### config.mk
export PLATFORM = ihp-sg13g2
export DESIGN_NAME = pipeline_ctrl_unit
export DESIGN_NICKNAME = d
export VERILOG_FILES = /design/src/rtl/pipe_ctrl_pkg.sv /design/src/rtl/ctrl_wait_timer.sv /design/src/rtl/pipeline_ctrl_unit.sv
export SDC_FILE = /design/constraint.sdc
export NUM_CORES = 1
export LEC_CHECK = 0
export BUFFER_PORTS_ARGS = -buffer_cell sg13g2_buf_2
export CORE_UTILIZATION = 55
export CTS_CLUSTER_SIZE = 7
export DETAILED_ROUTE_END_ITERATION = 6
export PLACE_DENSITY = 0.79
export SKIP_LAST_GASP = 1
export SYNTH_ARGS = -nofsm -noshare
export SYNTH_HDL_FRONTEND = slang
export SYNTH_HIERARCHICAL = 1
export SYNTH_SLANG_ARGS = --single-unit
### constraint.sdc
create_clock -name clk -period 3.2 [get_ports clk]
set_clock_uncertainty 0.05 [all_clocks]
set_input_delay 0.16 -clock clk [delete_from_list [all_inputs] [get_ports clk]]
set_output_delay 0.16 -clock clk [all_outputs]
set_load 0.005 [all_outputs]
### src/rtl/pipe_ctrl_pkg.sv
// Shared types and default limits for the pipeline control unit.
package pipe_ctrl_pkg;

    typedef enum logic [1:0] {
        RUN      = 2'd0,
        MC_WAIT  = 2'd1,
        MEM_WAIT = 2'd2
    } ctrl_state_e;

    typedef struct packed {
        logic en;
        logic flush;
    } stage_ctrl_t;

    localparam int unsigned DEF_MC_TIMEOUT  = 64;
    localparam int unsigned DEF_MEM_TIMEOUT = 256;
    localparam int unsigned DEF_CNT_W       = 9;

endpackage

### src/rtl/ctrl_wait_timer.sv
// Saturating wait counter; o_hit flags the cycle whose count reaches THRESH.
module ctrl_wait_timer #(
    parameter int unsigned CNT_W  = 9,
    parameter int unsigned THRESH = 64
) (
    input  logic clk,
    input  logic rst,
    input  logic i_clr,
    input  logic i_inc,
    output logic o_hit
);

    logic [CNT_W-1:0] r_cnt;
    logic [CNT_W-1:0] w_cnt_nxt;

    always_comb begin
        w_cnt_nxt = r_cnt;
        if (i_clr) begin
            w_cnt_nxt = '0;
        end else if (i_inc && (r_cnt != '1)) begin
            w_cnt_nxt = r_cnt + 1'b1;
        end
    end

    // Looking at the next count lets the sticky flag rise in the threshold cycle itself.
    assign o_hit = i_inc && !i_clr && (w_cnt_nxt >= CNT_W'(THRESH));

    always_ff @(posedge clk or posedge rst) begin
        if (rst) begin
            r_cnt <= '0;
        end else begin
            r_cnt <= w_cnt_nxt;
        end
    end

endmodule

### src/rtl/pipeline_ctrl_unit.sv
// Pipeline freeze/stall/flush sequencer with wait-timeout supervision.
// Optional perf counters are built when PIPE_CTRL_PERF_EN is defined.
module pipeline_ctrl_unit
    import pipe_ctrl_pkg::*;
#(
    parameter int unsigned MC_TIMEOUT  = DEF_MC_TIMEOUT,
    parameter int unsigned MEM_TIMEOUT = DEF_MEM_TIMEOUT,
    parameter int unsigned CNT_W       = DEF_CNT_W
) (
    input  logic        clk,
    input  logic        rst,
    input  logic        hz_stall,
    input  logic        hz_flush_id,
    input  logic        hz_flush_ex,
    input  logic        mc_start,
    input  logic        mc_done,
    input  logic        dmem_req,
    input  logic        dmem_ready,
    output logic        pc_en,
    output logic        ifid_en,
    output logic        idex_en,
    output logic        exmem_en,
    output logic        memwb_en,
    output logic        ifid_flush,
    output logic        idex_flush,
    output logic        exmem_flush,
    output logic [1:0]  ctrl_state,
    output logic        err_mc_timeout,
    output logic        err_mem_timeout
`ifdef PIPE_CTRL_PERF_EN
   ,output logic [31:0] perf_stall_cycles,
    output logic [31:0] perf_flush_count,
    output logic [31:0] perf_mem_wait_cycles
`endif
);

    ctrl_state_e r_state, r_ret_state;
    ctrl_state_e w_next, w_ret_nxt, w_eval;
    logic        r_err_mc, r_err_mem;
    logic        w_mc_hit, w_mem_hit;
    logic        w_illegal, w_freeze, w_mc_hold, w_lu, w_ctl, w_ex_bubble;
    logic        w_pc_en, w_memwb_en;
    stage_ctrl_t w_ifid, w_idex, w_exmem;

    always_comb begin
        w_illegal   = 1'b0;
        w_freeze    = 1'b0;
        w_mc_hold   = 1'b0;
        w_lu        = 1'b0;
        w_ctl       = 1'b0;
        w_ex_bubble = 1'b0;
        w_ret_nxt   = r_ret_state;
        // A completed memory wait behaves exactly like the state it interrupted.
        case (r_state)
            RUN, MC_WAIT: w_eval = r_state;
            MEM_WAIT:     w_eval = r_ret_state;
            default: begin
                w_eval    = RUN;
                w_illegal = 1'b1;
            end
        endcase
        w_next = w_eval;

        if (w_illegal || (r_state == MEM_WAIT && !dmem_ready)) begin
            w_freeze = 1'b1;
            w_next   = w_illegal ? RUN : MEM_WAIT;
        end else if (dmem_req && !dmem_ready) begin
            w_freeze  = 1'b1;
            w_next    = MEM_WAIT;
            w_ret_nxt = w_eval;
        end else if (w_eval == MC_WAIT) begin
            if (mc_done) begin
                w_next = RUN;
            end else begin
                w_mc_hold = 1'b1;
            end
        end else if (mc_start && !mc_done) begin
            w_mc_hold = 1'b1;
            w_next    = MC_WAIT;
        end else if (hz_stall) begin
            w_lu = 1'b1;
        end else begin
            w_ctl       = hz_flush_id;
            w_ex_bubble = hz_flush_ex;
        end

        w_pc_en       = !(w_freeze || w_mc_hold || w_lu);
        w_ifid.en     = w_pc_en;
        w_ifid.flush  = w_ctl;
        w_idex.en     = !(w_freeze || w_mc_hold);
        w_idex.flush  = w_lu || w_ex_bubble;
        w_exmem.en    = !w_freeze;
        w_exmem.flush = w_mc_hold;
        w_memwb_en    = !w_freeze;
    end

    ctrl_wait_timer #(
        .CNT_W  (CNT_W),
        .THRESH (MC_TIMEOUT)
    ) u_mc_timer (
        .clk   (clk),
        .rst   (rst),
        .i_clr (w_next != MC_WAIT),
        .i_inc (w_next == MC_WAIT),
        .o_hit (w_mc_hit)
    );

    ctrl_wait_timer #(
        .CNT_W  (CNT_W),
        .THRESH (MEM_TIMEOUT)
    ) u_mem_timer (
        .clk   (clk),
        .rst   (rst),
        .i_clr (w_next != MEM_WAIT),
        .i_inc (w_next == MEM_WAIT),
        .o_hit (w_mem_hit)
    );

    always_ff @(posedge clk or posedge rst) begin
        if (rst) begin
            r_state     <= RUN;
            r_ret_state <= RUN;
            r_err_mc    <= 1'b0;
            r_err_mem   <= 1'b0;
        end else begin
            r_state     <= w_next;
            r_ret_state <= w_ret_nxt;
            r_err_mc    <= r_err_mc  | w_mc_hit;
            r_err_mem   <= r_err_mem | w_mem_hit;
        end
    end

    assign pc_en           = w_pc_en;
    assign ifid_en         = w_ifid.en;
    assign idex_en         = w_idex.en;
    assign exmem_en        = w_exmem.en;
    assign memwb_en        = w_memwb_en;
    assign ifid_flush      = w_ifid.flush;
    assign idex_flush      = w_idex.flush;
    assign exmem_flush     = w_exmem.flush;
    assign ctrl_state      = r_state;
    assign err_mc_timeout  = r_err_mc;
    assign err_mem_timeout = r_err_mem;

`ifdef PIPE_CTRL_PERF_EN
    logic [31:0] r_perf_stall, r_perf_flush, r_perf_mem;

    always_ff @(posedge clk or posedge rst) begin
        if (rst) begin
            r_perf_stall <= '0;
            r_perf_flush <= '0;
            r_perf_mem   <= '0;
        end else begin
            if (!w_pc_en)            r_perf_stall <= r_perf_stall + 32'd1;
            if (w_ifid.flush)        r_perf_flush <= r_perf_flush + 32'd1;
            if (r_state == MEM_WAIT) r_perf_mem   <= r_perf_mem + 32'd1;
        end
    end

    assign perf_stall_cycles    = r_perf_stall;
    assign perf_flush_count     = r_perf_flush;
    assign perf_mem_wait_cycles = r_perf_mem;
`endif

endmodule

== After elaboration in Yosys (flattened, before gate mapping) ==
Cells that the tools add are included.

* Bits in registers: 24
* Input port bits: 9
* Output and inout port bits: 12

* $add $sub $neg: 2
* $lt $le $gt $ge: 2
* Equality and inequality tests: 9
* Muxes and demuxes: 34
* Bitwise logic cells: 3
* Reductions and logical operators: 24

{| class="wikitable"
|+ Operators by type and width
! operator !! number
|-
| 9-bit two-way mux || 4
|-
| 1-bit two-way mux || 23
|-
| 9-bit by 1-bit adder with 9-bit output (second input constant) || 2
|-
| 9-bit inequality test (second input constant) || 2
|-
| 2-bit two-way mux || 6
|-
| 9-bit by 7-bit >= comparator with 1-bit output (second input constant) || 1
|-
| 9-bit >= comparator (second input constant) || 1
|-
| 1-bit logical AND || 9
|-
| 1-bit zero test || 7
|-
| 2-bit by 1-bit == test with 1-bit output (second input constant) || 3
|-
| 2-bit == test (second input constant) || 2
|-
| 1-bit logical OR || 4
|-
| 2-bit case mux with 2 select lines || 1
|-
| 3-bit OR reduction || 1
|-
| 2-bit zero test || 1
|-
| 2-bit by 1-bit inequality test with 1-bit output (second input constant) || 1
|-
| 2-bit inequality test (second input constant) || 1
|-
| 1-bit OR || 2
|-
| 2-bit AND reduction || 1
|-
| 2-bit OR reduction || 1
|-
| 1-bit NOT || 1
|}

== Logic depth before layout (Yosys ltp) ==
Gate-level depths: netlist of the first run.

* Word-level depth: 14
* Gate-level depth with buffers: 9

== Cells and area by module ==
Netlist of the first run, hierarchy kept.

{| class="wikitable"
|+ By module, submodules not included
! module !! times used !! cells an instance !! area each (um2) !! sequential area each (um2)
|-
| ctrl_wait_timer (u_mc_timer) || 1 || 53 || 851.0 || 440.9
|-
| ctrl_wait_timer (u_mem_timer) || 1 || 51 || 838.3 || 440.9
|-
| pipeline_ctrl_unit || 1 || 46 || 656.8 || 293.9
|}

== Least setup slack after synthesis of the first run ==
No wires, ideal clock.

* Path type: flip-flop to flip-flop
* Start point: register r_state[1], in the netlist ctrl_state[1]
* End point: register u_mem_timer.r_cnt[7]
* Setup time: 0.122 ns
* Arrival time: 1.314 ns
* Required time: 3.028 ns
* Path slack: 1.715 ns
* Cell stages (with the launch flop): 9
* Buffers on the path: 0
* Period minus slack after synthesis: 1.485 ns
* Path through: dfrbpq_1 nor2b_2 and4_1 a21oi_2 nor2_1 and3_2 and2_2 and4_1 mux2_1

* Longest elaborated chain between the ends: 11
* Elaborated cells on any way between the ends: 21
* Those cells by class: eq/ne (5); mux (10); reduce/logical (6)

{| class="wikitable"
|+ RTL lines
! item !! RTL line !! source
|-
| start, declared || pipeline_ctrl_unit.sv:37 || <nowiki>ctrl_state_e r_state, r_ret_state;</nowiki>
|-
| start signal, assigned || pipeline_ctrl_unit.sv:126 || <nowiki>r_state <= w_next;</nowiki>
|-
| 2-bit by 1-bit == test with 1-bit output or 2-bit zero test (tied branches) || pipeline_ctrl_unit.sv:54 || <nowiki>case (r_state)</nowiki>
|-
| 2-bit OR reduction || - ||
|-
| 2-bit case mux with 2 select lines || pipeline_ctrl_unit.sv:54 ||
|-
| 2-bit by 1-bit == test with 1-bit output (tied with other cells) || pipeline_ctrl_unit.sv:71 || <nowiki>end else if (w_eval == MC_WAIT) begin</nowiki>
|-
| 2-bit two-way mux || pipeline_ctrl_unit.sv:71 ||
|-
| 2-bit two-way mux || pipeline_ctrl_unit.sv:67 || <nowiki>end else if (dmem_req && !dmem_ready) begin</nowiki>
|-
| 2-bit two-way mux * || pipeline_ctrl_unit.sv:64 || <nowiki>if (w_illegal || (r_state == MEM_WAIT && !dmem_ready)) begin</nowiki>
|-
| 2-bit == test || pipeline_ctrl_unit.sv:115 || <nowiki>.i_inc (w_next == MEM_WAIT),</nowiki>
|-
| 1-bit logical AND || ctrl_wait_timer.sv:20 || <nowiki>end else if (i_inc && (r_cnt != '1)) begin</nowiki>
|-
| 9-bit two-way mux || ctrl_wait_timer.sv:20 ||
|-
| 9-bit two-way mux * || ctrl_wait_timer.sv:18 || <nowiki>if (i_clr) begin</nowiki>
|-
| named net u_mem_timer.w_cnt_nxt[7] || ctrl_wait_timer.sv:14 || <nowiki>logic [CNT_W-1:0] w_cnt_nxt;</nowiki>
|-
| end signal, assigned || ctrl_wait_timer.sv:32 || <nowiki>r_cnt <= w_cnt_nxt;</nowiki>
|-
| end, declared || ctrl_wait_timer.sv:13 || <nowiki>logic [CNT_W-1:0] r_cnt;</nowiki>
|}

The timed path passes the listed nets; every way through them passes the cells marked *.
A chain may end at the register's enable or synchronous reset.

== Worst setup path in the final report of the first run ==
* Start point: register r_state[1], in the netlist ctrl_state[1]
* End point: register r_err_mc, in the netlist err_mc_timeout

* Longest elaborated chain between the ends: 14
* Elaborated cells on any way between the ends: 26
* Those cells by class: order compare (1); eq/ne (5); mux (10); bitwise (1); reduce/logical (9)

{| class="wikitable"
|+ RTL lines
! item !! RTL line !! source
|-
| 2-bit by 1-bit == test with 1-bit output or 2-bit zero test (tied branches) || pipeline_ctrl_unit.sv:54 ||
|-
| 2-bit OR reduction || - ||
|-
| 2-bit case mux with 2 select lines || pipeline_ctrl_unit.sv:54 ||
|-
| 2-bit by 1-bit == test with 1-bit output (tied with other cells) || pipeline_ctrl_unit.sv:71 ||
|-
| 2-bit two-way mux || pipeline_ctrl_unit.sv:71 ||
|-
| 2-bit two-way mux || pipeline_ctrl_unit.sv:67 ||
|-
| 2-bit two-way mux * || pipeline_ctrl_unit.sv:64 ||
|-
| named net w_next[0] || pipeline_ctrl_unit.sv:38 || <nowiki>ctrl_state_e w_next, w_ret_nxt, w_eval;</nowiki>
|-
| 2-bit by 1-bit == test with 1-bit output || pipeline_ctrl_unit.sv:104 || <nowiki>.i_inc (w_next == MC_WAIT),</nowiki>
|-
| 1-bit logical AND || ctrl_wait_timer.sv:20 ||
|-
| 9-bit two-way mux || ctrl_wait_timer.sv:20 ||
|-
| 9-bit two-way mux || ctrl_wait_timer.sv:18 ||
|-
| 9-bit by 7-bit >= comparator with 1-bit output || ctrl_wait_timer.sv:26 || <nowiki>assign o_hit = i_inc && !i_clr && (w_cnt_nxt >= CNT_W'(THRESH));</nowiki>
|-
| 1-bit logical AND * || ctrl_wait_timer.sv:26 ||
|-
| named net w_mc_hit || pipeline_ctrl_unit.sv:40 || <nowiki>logic w_mc_hit, w_mem_hit;</nowiki>
|-
| 1-bit OR * || pipeline_ctrl_unit.sv:128 || <nowiki>r_err_mc <= r_err_mc | w_mc_hit;</nowiki>
|-
| end signal, assigned || pipeline_ctrl_unit.sv:128 ||
|-
| end, declared || pipeline_ctrl_unit.sv:39 || <nowiki>logic r_err_mc, r_err_mem;</nowiki>
|}

Marks and branches as above.

==> run summary, run 1 <==
The overall die area came out at 0.01006 sq mm. The design draws 542.5 uW. The cell count after synthesis came out at 150.

The DRC violation count after routing came out at 0. TritonCTS built the clock tree. The final-report setup violation count is 0. In the routed layout, each cell is associated on average with a via count of 6.583. The worst endpoint data arrival time came out at 1.75 ns. Port buffering added 20 buffers.

The final hold slack is 0.1317 ns. The final critical delay including setup and external delays came out at 1.715 ns. The I/O pin count came out at 21. The first global-routing pass estimated 6523 microns of wire. By area, the combinational part of the netlist is dominated by simple AND/OR/NAND/NOR gates. The antenna violation net count after detailed routing is 0.

The total track usage is 0.05996. The average footprint of a synthesized cell came out at 15.64 sq um. The transition at the pin with the smallest max-transition slack is 0.2776 ns.

The dominant cell type by area after synthesis is sg13g2_dfrbpq_1. The routed length per placed instance is 22.33 microns. Setup repair after global routing left no endpoint under its margin.

The path class of the tightest hold or removal check is in -> async. The die height is 100.3 microns. The count of cell types in the netlist came out at 26.

The run finished with clean final reports. The worst register-to-register path begins at ctrl_state[1]. By area the synthesized netlist is led by sg13g2_dfrbpq_1 (50%), sg13g2_nor2_1 (5.6%), sg13g2_a21oi_1 (5.4%). The worst relative slew slack is 0.8893. The smallest setup slack after layout came out at 1.485 ns. sg13g2_dfrbpq_1 is the most common cell in the netlist. The number of setup buffers added after CTS is 0.

The clock latency on the worst-skew pair came out at 0.20 ns. The root buffer cell is sg13g2_buf_2. The core utilization of the finished layout is 0.6565. Counting flops and latches in the post-synthesis netlist gives 24. The number of placed instances with taps included came out at 170. The area fraction in compound gates after synthesis came out at 0.1214. The clock transition at the registers of the reported paths is 0.07 ns. Of the total synthesized cell area, the portion taken by AND, OR, NAND and NOR gates is 0.3001. The first-pass iteration count of the detailed router came out at 4. The slack of the worst reg-to-reg path came out at 1.49 ns. The number of violations of the max-capacitance limit is 0. The depth of the worst register-to-register path is 9. The required time at the worst-slack endpoint came out at 3.24 ns. The number of clock sinks seen by CTS is 24. The starting utilization of the core area is 0.5986. The area growth from synthesis to layout is 9.667%. The number of cells upsized or downsized after cts came out at 0.

The total detailed-routing wirelength came out at 3908 microns. Sorting the synthesized cells by how often they occur yields sg13g2_dfrbpq_1 (24), sg13g2_nor2_1 (18), sg13g2_a21oi_1 (14), sg13g2_inv_1 (14), sg13g2_nor3_1 (12). The share of the synthesized area in the top cell type came out at 0.5012.

The count of nets after finishing came out at 186. The area of the mapped netlist is 0.002346 sq mm. The via count of the first global-routing pass is 1108. The max-fanout violation count came to 0. The worst setup path is captured at a register.

The sequential cell area in the final layout is 0.001176 sq mm. After floorplanning, the core was sized to cover 0.003919 sq mm. In this run the power density over the cells is 210.9 mW/mm^2. The number of tapcells came out at 0. Among all flip-flop cells after synthesis, the most frequent one is sg13g2_dfrbpq_1. The routability-driven placement congestion ratio is 0.4395. The maximum ir drop on the vdd rail came out at 1.769 mV.

The timing-limited maximum frequency came out at 0.5831 GHz. The warning count from the yosys run came out at 5. The pre-CTS setup slack came out at 1.540 ns.

The reg-to-reg critical path endpoint is err_mc_timeout. The count of final hold-check violations came to 0. The pin count of the biggest net entering global routing came out at 9. The number of antenna violations at the first check in global routing is 0. The hold buffer count at cts is 0. Summed over all cells, the static leakage comes to 95.31 nW.

The number of DRC markers after the initial detailed-route iteration is 46. The max-slew violation count is 0. The via count of the routed design came out at 1152. The critical path start-end classification is reg -> reg.

The fraction of layout cells with a size suffix above 1 is 0.1829. Of the synthesized area, sequential elements account for 0.5012. The fraction of the cycle the final worst path needs came out at 0.5359. The mux cell area share after synthesis is 0.02320. The cell area after layout came out at 0.002573 sq mm. The final instance count without filler cells came out at 175. The parity-gate share of the synthesized area counting xor and xnor cells is 0.01237.

The number of antenna cells inserted is 0. The cell area reported after detailed placement is 0.002527 sq mm. The deepest level of the CTS H-tree came out at 2.

The number of nets in the synthesized netlist came out at 159. The biggest fanout along the worst timing path came out at 6. After floorplanning, the core was divided into 16 placement rows. The sort of element at the start of the critical path is a register. The global route total overflow came out at 0. The maximum buffer depth of the clock tree is 2. In the final layout, the multi-input gates occupy 0.001072 sq mm. The filler cell count in the final layout is 197. The number of CTS-inserted buffers came out at 5. The accumulated negative setup slack is 0 ns.

The die extent in x is 100.3 microns. The HPWL after detailed placement came out at 3109 microns.
-- per-layer routing --
| layer | vias to the layer above | track usage | wire length (microns) |
|---|---|---|---|
| Metal1 | 585 | - | - |
| Metal2 | 536 | 0.1638 | 2168 |
| Metal3 | 29 | 0.08553 | 1614 |
| Metal4 | 2 | 0.0004978 | 111 |
| Metal5 | - | 0 | 13 |
-- critical path: stages, from the launching register on --
cell,delay (ns)
sg13g2_dfrbpq_1,0.24
sg13g2_nor2b_2,0.15
sg13g2_nand3_1,0.16
sg13g2_a21oi_2,0.13
sg13g2_and2_1,0.18
sg13g2_nand4_1,0.25
sg13g2_nor3_1,0.17
sg13g2_or4_1,0.12
sg13g2_and2_1,0.08
sg13g2_or2_1,0.06
-- cells in the final DEF (no fill, tap or decap), drive strengths merged --
cell type | netlist | routed
dfrbpq | 24 | 24
and4 | 5 | 5
a21o | 1 | 1
nand3b | 1 | 1
a21oi | 17 | 17
or4 | 1 | 1
and3 | 2 | 2
nand2 | 7 | 7
or2 | 3 | 3
inv | 14 | 14
o21ai | 8 | 8
a221oi | 2 | 2
nor3 | 12 | 12
nor2b | 9 | 9
and2 | 8 | 8
nand3 | 2 | 2
nand4 | 5 | 5
xnor2 | 2 | 2
nand2b | 3 | 3
buf | 3 | 28
mux2 | 3 | 3
nor2 | 18 | 18
-- sequential cells by signal, summed over array words and instances, names as in the netlist --
name	flops
err_mem_timeout	1
ctrl_state	2
u_mc_timer/r_cnt	9
r_ret_state	2
err_mc_timeout	1
u_mem_timer/r_cnt	9
-- area by class of cell --
class / count / share of cell area
inverters: 14 / 0.02962
clock buffers: 5 / 0.01763
multi-input cells: 109 / 0.4168
repair buffers: 23 / 0.07898
flip-flops and latches: 24 / 0.4570
-- how the worst max path moves through the flow --
stage,startpoint,endpoint,slack (ns),cells after the start
2_1_floorplan,ctrl_state[1],u_mem_timer/r_cnt[7],1.71,8
3_3_place_gp,ctrl_state[1],err_mc_timeout,1.60,9
3_5_place_dp,ctrl_state[1],err_mc_timeout,1.54,9
4_1_cts,ctrl_state[1],err_mc_timeout,1.51,9
5_1_grt,ctrl_state[1],err_mc_timeout,1.31,9
6_report,ctrl_state[1],err_mc_timeout,1.49,9
-- cell families after synthesis --
group           after synthesis
simple gates                 76
compound gates               28
flops                        24
buf+inv                      17
mux                           3
xor+xnor                      2
-- power by group --
group | switching (mW) | internal (mW) | total [mW]
combinational | 0.0237 | 0.0182 | 0.0419
sequential | 0.00319 | 0.408 | 0.411
clock | 0.0580 | 0.0313 | 0.0894
total | 0.0849 | 0.458 | 0.543
No activity file was read; power rests on OpenSTA's default activity.
==> inputs of run 2 (changes only) <==
--- a/config.mk
+++ b/config.mk
@@ -6,10 +6,10 @@
 export NUM_CORES = 1
 export LEC_CHECK = 0
 export BUFFER_PORTS_ARGS = -buffer_cell sg13g2_buf_2
-export CORE_UTILIZATION = 55
+export CORE_UTILIZATION = 51
 export CTS_CLUSTER_SIZE = 7
 export DETAILED_ROUTE_END_ITERATION = 6
-export PLACE_DENSITY = 0.79
+export PLACE_DENSITY = 0.77
 export SKIP_LAST_GASP = 1
 export SYNTH_ARGS = -nofsm -noshare
 export SYNTH_HDL_FRONTEND = slang
==> constraint.sdc (replaced) <==
create_clock -name clk -period 1.54 [get_ports clk]
set_clock_uncertainty 0.05 [all_clocks]
set_input_delay 0.077 -clock clk [delete_from_list [all_inputs] [get_ports clk]]
set_output_delay 0.077 -clock clk [all_outputs]
set_load 0.005 [all_outputs]
==> run 2 against run 1 <==
Effect of this change:
- non-clock buffer count increased by 17
- sequential cell count unchanged
- cell area increased by 6.1%
- via count up 7.8%
- wire length rose by 13%
- combinational power increased by 140%
- core utilization shrank 2.5 points
- count of clock-buffer cells in the layout is the same
- register-to-register slack worse by 1.4 ns
- first-iteration DRC count up 140%
- global-route usage shrank 0.22 points
==> run summary, run 2 (same netlist as run 1, synthesis figures left out) <==
The slack of the worst reg-to-reg path was 0.04 ns (was 1.49 ns). The total length of routed Metal3 wires came out at 1912 microns (was 1614 microns). The reg-to-reg critical path endpoint is u_mem_timer/r_cnt[7] (was err_mc_timeout). The maximum buffer depth of the clock tree is 2 (unchanged). The maximum ir drop on the vdd rail is 3.518 mV (was 1.769 mV). The length of routed Metal4 wiring is 239 microns (was 111 microns). The depth of the worst register-to-register path came out at 9 (unchanged). The worst endpoint data arrival time was 1.54 ns (was 1.75 ns). The total detailed-routing wirelength is 4414 microns (was 3908 microns).

The area growth from synthesis to layout came out at 16.32% (was 9.667%). The number of placement rows is 17 (was 16). The total track usage came out at 0.05772 (was 0.05996). The via count of the routed design is 1242 (was 1152). The HPWL after detailed placement came out at 3187 microns (was 3109 microns). The worst hold path class was in -> async (unchanged). The first-pass iteration count of the detailed router was 5 (was 4). The hold buffer count at cts is 0 (unchanged). The fraction of the cycle the final worst path needs is 0.9735 (was 0.5359). The TritonCTS clock tree is built (unchanged). The number of violations of the max-capacitance limit was 0 (unchanged). The number of CTS-inserted buffers is 5 (unchanged). The via count of the first global-routing pass is 1164 (was 1108). The pin count of the biggest net entering global routing came out at 9 (unchanged). The starting utilization of the core area was 0.5433 (was 0.5986). The filler cell count in the final layout came out at 225 (was 197). The highest routed metal layer is Metal5 (unchanged). The critical path start-end classification was reg -> reg (unchanged). Biggest regs: u_mc_timer/r_cnt: 9 flops, u_mem_timer/r_cnt: 9 flops (unchanged). Status: completed (unchanged).

The number of DRC markers after the initial detailed-route iteration is 112 (was 46). The die height is 102.8 microns (was 100.3 microns). The number of tapcells is 0 (unchanged). The total core area came out at 0.004318 sq mm (was 0.003919 sq mm). The first-pass GRT wire length came out at 6775 microns (was 6523 microns). The final critical delay including setup and external delays came out at 1.499 ns (was 1.715 ns). The core utilization of the finished layout is 0.6319 (was 0.6565). The quantity of I/O buffers inserted on ports is 20 (unchanged). The timing-limited maximum frequency came to 0.6670 GHz (was 0.5831 GHz).

The deepest level of the CTS H-tree came out at 2 (unchanged). Most frequent cells in the layout: sg13g2_buf_2 (25), sg13g2_dfrbpq_1 (22), sg13g2_buf_1 (19) (was sg13g2_buf_2 (25), sg13g2_dfrbpq_1 (24), sg13g2_nor2_1 (18)). The ratio of routed vias to standard cells came out at 6.469 (was 6.583). The transition at the pin with the smallest max-transition slack came out at 0.2394 ns (was 0.2776 ns). The leakage power of the design is 111.7 nW (was 95.31 nW).

The DRC violation count after routing is 0 (unchanged). The I/O pin count came to 21 (unchanged). The clock latency on the worst-skew pair is 0.20 ns (about the same).

The launching element of the worst setup path was ctrl_state[1] (unchanged). The antenna violation net count after detailed routing is 0 (unchanged). The detailed-routing wirelength on Metal2 came to 2213 microns (was 2168 microns).

The routability-driven placement congestion ratio was 0.4644 (was 0.4395). The required time at the worst-slack endpoint came out at 1.58 ns (was 3.24 ns). The fraction of layout cells with a size suffix above 1 is 0.2031 (was 0.1829). The global route total overflow came out at 0 (unchanged). Setup repair after global routing missed its margin: true (was false). The number of antenna cells inserted was 0 (unchanged).

The sort of element at the start of the critical path is a register (unchanged). The type of element capturing the critical path was a register (unchanged). The final-report setup violation count is 0 (unchanged). The most common cell after layout, fill and taps aside is sg13g2_buf_2 (unchanged). The root buffer cell was sg13g2_buf_2 (unchanged).

The max-slew violation count is 0 (unchanged). The die extent in x came out at 102.8 microns (was 100.3 microns). The startpoint of the worst register-to-register path is ctrl_state[1] (unchanged). The number of antenna violations at the first check in global routing was 0 (unchanged).

The max-fanout violation count is 0 (unchanged). The biggest fanout along the worst timing path is 5 (was 6). The power density relative to cell area came out at 420.7 mW/mm^2 (was 210.9 mW/mm^2).

The count of nets after finishing was 203 (was 186). The count of final hold-check violations is 0 (unchanged). The worst relative slew slack is 0.9045 (was 0.8893). The routed length per placed instance is 22.99 microns (was 22.33 microns).

The overall die area is 0.01057 sq mm (was 0.01006 sq mm). The clock transition at the registers of the reported paths came out at 0.07 ns (about the same). The accumulated negative setup slack is 0 ns (unchanged). The number of clock sinks seen by CTS came to 24 (unchanged).
## run 2: changes by cell type in the layout (fill, tap and decap cells not counted), sizes merged
cell	before	now
buf	28	45
## run 2: where the power goes
group / switching [mW] / internal [mW]
Combinational: 0.0564 / 0.0452
Clock: 0.126 / 0.0652
Sequential: 0.00655 / 0.848
Total: 0.189 / 0.959
## run 2: worst max-delay path, cell delays in order (launching register included)
cell and delay (ns):
sg13g2_dfrbpq_2 0.22, sg13g2_buf_1 0.09, sg13g2_nor2b_2 0.04, sg13g2_o21ai_1 0.15, sg13g2_a21oi_2 0.13, sg13g2_nor2_2 0.08, sg13g2_and3_2 0.16, sg13g2_and2_2 0.13
sg13g2_and4_1 0.17, sg13g2_mux2_1 0.15
## run 2: how the worst max path moves through the flow
stage	slack, ns	to
floorplan	0.05	u_mem_timer/r_cnt[7]
global placement	0.05	u_mc_timer/r_cnt[7]
detailed placement	-0.03	u_mc_timer/r_cnt[7]
CTS	0.02	u_mem_timer/r_cnt[7]
global route	-0.07	u_mc_timer/r_cnt[5]
finish	0.04	u_mem_timer/r_cnt[7]
## run 2: cell type report
cell class                 count  area [sq um]  share of cell area
multi-input combinational    109          1094              0.4009
timing repair buffer          40         333.9              0.1223
sequential                    24          1179              0.4322
clock buffer                   5         45.36             0.01662
inverter                      14         76.20             0.02793
## run 2: repair_timing
action / 4_1_cts / 5_1_grt
endpoints found under the hold margin: 0 / 0
pin swaps: 0 / 4
setup buffers: 1 / 13
setup endpoints to repair: 5 / 10
gates resized for setup: 1 / 5
## run 2: layer usage
| layer | GRT usage | up-vias |
|---|---|---|
| Metal5 | 0 | - |
| Metal4 | 0 | 6 |
| Metal3 | 0.09311 | 50 |
| Metal2 | 0.1444 | 565 |
| Metal1 | - | 621 |
## run 2: through the flow
step                instances  hold slack [ns]  instance area, sq um  power [mW]  worst slack [ns]
floorplan                 150           0.1328                  2346      0.9197           0.05468
global placement          173           0.2386                  2549      0.9575           0.04910
detailed placement        173           0.2448                  2549      0.9617          -0.02672
CTS                       179          0.04284                  2611       1.144           0.02099
global route              192          0.02894                  2729       1.187          -0.07401
finish                    192          0.04827                  2729       1.148           0.04083
==> inputs of run 3 (changes only) <==
--- a/config.mk
+++ b/config.mk
@@ -7,6 +7,7 @@
 export LEC_CHECK = 0
 export BUFFER_PORTS_ARGS = -buffer_cell sg13g2_buf_2
 export CORE_UTILIZATION = 51
+export CTS_BUF_LIST = sg13g2_buf_16
 export CTS_CLUSTER_SIZE = 7
 export DETAILED_ROUTE_END_ITERATION = 6
 export PLACE_DENSITY = 0.77
==> run 3 against run 2 <==
Effect of this change:
- global-route usage up 0.059 points
- hold slack better by 0.073 ns
- final cell count up 1.0%
- worst setup slack worse by 0.0079 ns
- combinational power about the same
- sequential share of layout area down 2.9 points
- die area unchanged
- highest routed layer is now Metal4
- core utilization up 4.5 points
- critical endpoint unchanged
==> run summary, run 3 (same netlist as run 1, synthesis figures left out) <==
The antenna violation net count after detailed routing came out at 0 (unchanged). The total track usage came to 0.05831 (was 0.05772). The total detailed-routing wirelength is 4513 microns (was 4414 microns).

The final critical delay including setup and external delays is 1.507 ns (was 1.499 ns). The worst hold path class is in -> async (unchanged). The fraction of the cycle the final worst path needs is 0.9786 (was 0.9735). The max-fanout violation count came out at 0 (unchanged). The final hold slack was 0.1215 ns (was 0.04827 ns). The pin count of the biggest net entering global routing is 9 (unchanged). The root buffer cell was sg13g2_buf_16 (was sg13g2_buf_2). The count of nets after finishing was 205 (was 203). The first-pass GRT wire length came to 6804 microns (was 6775 microns). The number of cells on the critical path is 10 (was 9). The most common cell after layout, fill and taps aside is sg13g2_dfrbpq_1 (was sg13g2_buf_2). The number of buffers and inverters on the critical path came to 2 (was 1). The ratio of routed vias to standard cells came out at 6.588 (was 6.469).

The number of antenna cells inserted came to 0 (unchanged). The required time at the worst-slack endpoint came out at 1.51 ns (was 1.58 ns). The number of tapcells was 0 (unchanged). The overall die area is 0.01057 sq mm (unchanged). The number of CTS-inserted buffers is 5 (unchanged). The biggest fanout along the worst timing path came out at 5 (unchanged). The transition at the pin with the smallest max-transition slack was 0.2306 ns (was 0.2394 ns).

The maximum ir drop on the vdd rail came out at 2.707 mV (was 3.518 mV). The sort of element at the start of the critical path is a register (unchanged). The routability-driven placement congestion ratio is 0.4644 (unchanged). The maximum buffer depth of the clock tree came out at 2 (unchanged). Biggest regs: u_mc_timer/r_cnt: 9 flops, u_mem_timer/r_cnt: 9 flops (unchanged).

The number of placement rows came out at 17 (unchanged). The die height came out at 102.8 microns (unchanged). The first-pass iteration count of the detailed router is 4 (was 5).

Most frequent cells in the layout: sg13g2_dfrbpq_1 (22), sg13g2_buf_1 (21), sg13g2_buf_2 (20) (was sg13g2_buf_2 (25), sg13g2_dfrbpq_1 (22), sg13g2_buf_1 (19)). The startpoint of the worst register-to-register path is ctrl_state[1] (unchanged). The TritonCTS clock tree is built (unchanged). The number of clock sinks seen by CTS is 24 (unchanged). The worst endpoint data arrival time came out at 1.47 ns (was 1.54 ns).

The Metal3 track demand over resource in global routing is 0.09209 (was 0.09311). The Metal4 routing resource usage after global routing came to 0 (unchanged). The Metal2 capacity usage during global routing is 0.1485 (was 0.1444). The routed length per placed instance came out at 23.26 microns (was 22.99 microns). Status: completed (unchanged).

The number of violations of the max-capacitance limit is 0 (unchanged). The area growth from synthesis to layout came to 24.67% (was 16.32%). Worst-path cell chain: buf_1 > nor2_1 > o21ai_1 > a21oi_2 > buf_1 > nor2_2 > and3_2 > and2_2 > and4_1 > mux2_1 (was buf_1 > nor2b_2 > o21ai_1 > a21oi_2 > nor2_2 > and3_2 > and2_2 > and4_1 > mux2_1). The deepest level of the CTS H-tree is 2 (unchanged).

The final-report setup violation count is 0 (unchanged). The die extent in x came out at 102.8 microns (unchanged). The clock transition at the registers of the reported paths came to 0.02 ns (was 0.07 ns). The critical path start-end classification is reg -> reg (unchanged).

The clock latency on the worst-skew pair was 0.13 ns (was 0.20 ns). The starting utilization of the core area came out at 0.5433 (unchanged). The number of DRC markers after the initial detailed-route iteration is 103 (was 112). The via count of the first global-routing pass is 1144 (was 1164). The number of placed instances with taps included was 173 (unchanged).

The total design power came out at 1.618 mW (was 1.148 mW). The core utilization of the finished layout came out at 0.6773 (was 0.6319). The fraction of layout cells with a size suffix above 1 came to 0.2010 (was 0.2031). The accumulated negative setup slack is 0 ns (unchanged).

The I/O pin count is 21 (unchanged). The type of element capturing the critical path is a register (unchanged). The DRC violation count after routing came to 0 (unchanged). Setup repair after global routing missed its margin: true (unchanged).

The delay of the slowest critical-path stage was 0.21 ns (was 0.22 ns). The power density relative to cell area was 553.2 mW/mm^2 (was 420.7 mW/mm^2). The final instance count without filler cells is 194 (was 192). The cell occurring most often along the worst timing path is sg13g2_buf_1.

The worst relative slew slack came to 0.9080 (was 0.9045). The reg-to-reg critical path endpoint was u_mem_timer/r_cnt[7] (unchanged). The global route total overflow is 0 (unchanged). The max-slew violation count came out at 0 (unchanged). The quantity of I/O buffers inserted on ports came to 20 (unchanged). The hold buffer count at cts is 0 (unchanged). The depth of the worst register-to-register path came out at 10 (was 9). The standard cell with the maximum stage delay on the critical path is sg13g2_dfrbpq_2 (unchanged). The dominant delay contributor by cell family on the critical path is simple AND/OR/NAND/NOR gates (unchanged). The HPWL after detailed placement came to 3187 microns (unchanged). The leakage power of the design came to 106.9 nW (was 111.7 nW). The timing-limited maximum frequency is 0.6635 GHz (was 0.6670 GHz). The total core area came to 0.004318 sq mm (unchanged). The via count of the routed design is 1278 (was 1242).

The count of final hold-check violations is 0 (unchanged). The busiest layer in global routing is Metal2 (unchanged). The number of antenna violations at the first check in global routing came out at 0 (unchanged).

The slack of the worst reg-to-reg path came to 0.03 ns (was 0.04 ns).
[run 3: cell count changes in the layout (fill, tap and decap cells not counted), sizes merged]
cell  delta
buf      +2
[run 3: cell type report]
cell class,count,area (sq um)
Multi-Input combinational cell,109,1094
Inverter,14,76.20
Timing Repair Buffer,42,348.4
Clock buffer,5,226.8
Fill cell,206,1393
Sequential cell,24,1179
[run 3: stage by stage]
step / setup slack [ns] / area [sq um]
global placement: 0.04910 / 2549
detailed placement: -0.02672 / 2549
CTS: 0.0004926 / 2791
floorplan: 0.05468 / 2346
global route: -0.05461 / 2925
finish: 0.03289 / 2925
[run 3: report_power, final]
group | total, mW | internal (mW) | switching, mW
clock network | 0.651 | 0.472 | 0.179
logic | 0.100 | 0.0450 | 0.0551
registers | 0.867 | 0.859 | 0.00734
[run 3: timing repair]
action                                  4_1_cts  5_1_grt
pin swaps                                     0        7
endpoints found under the setup margin        3       13
setup buffers                                 1       15
gates resized for setup                       0        6
[run 3: worst max-delay path by stage]
stage	start	to
finish	ctrl_state[1]	u_mem_timer/r_cnt[7]
global placement	ctrl_state[1]	u_mc_timer/r_cnt[7]
detailed placement	ctrl_state[1]	u_mc_timer/r_cnt[7]
floorplan	ctrl_state[1]	u_mem_timer/r_cnt[7]
global route	ctrl_state[1]	err_mc_timeout
CTS	ctrl_state[1]	u_mem_timer/r_cnt[7]
[run 3: per-layer routing]
metal,routed length [microns],up-vias
Metal1,-,630
Metal2,2280,595
Metal3,1962,53
Metal4,270,0
Metal5,0,-
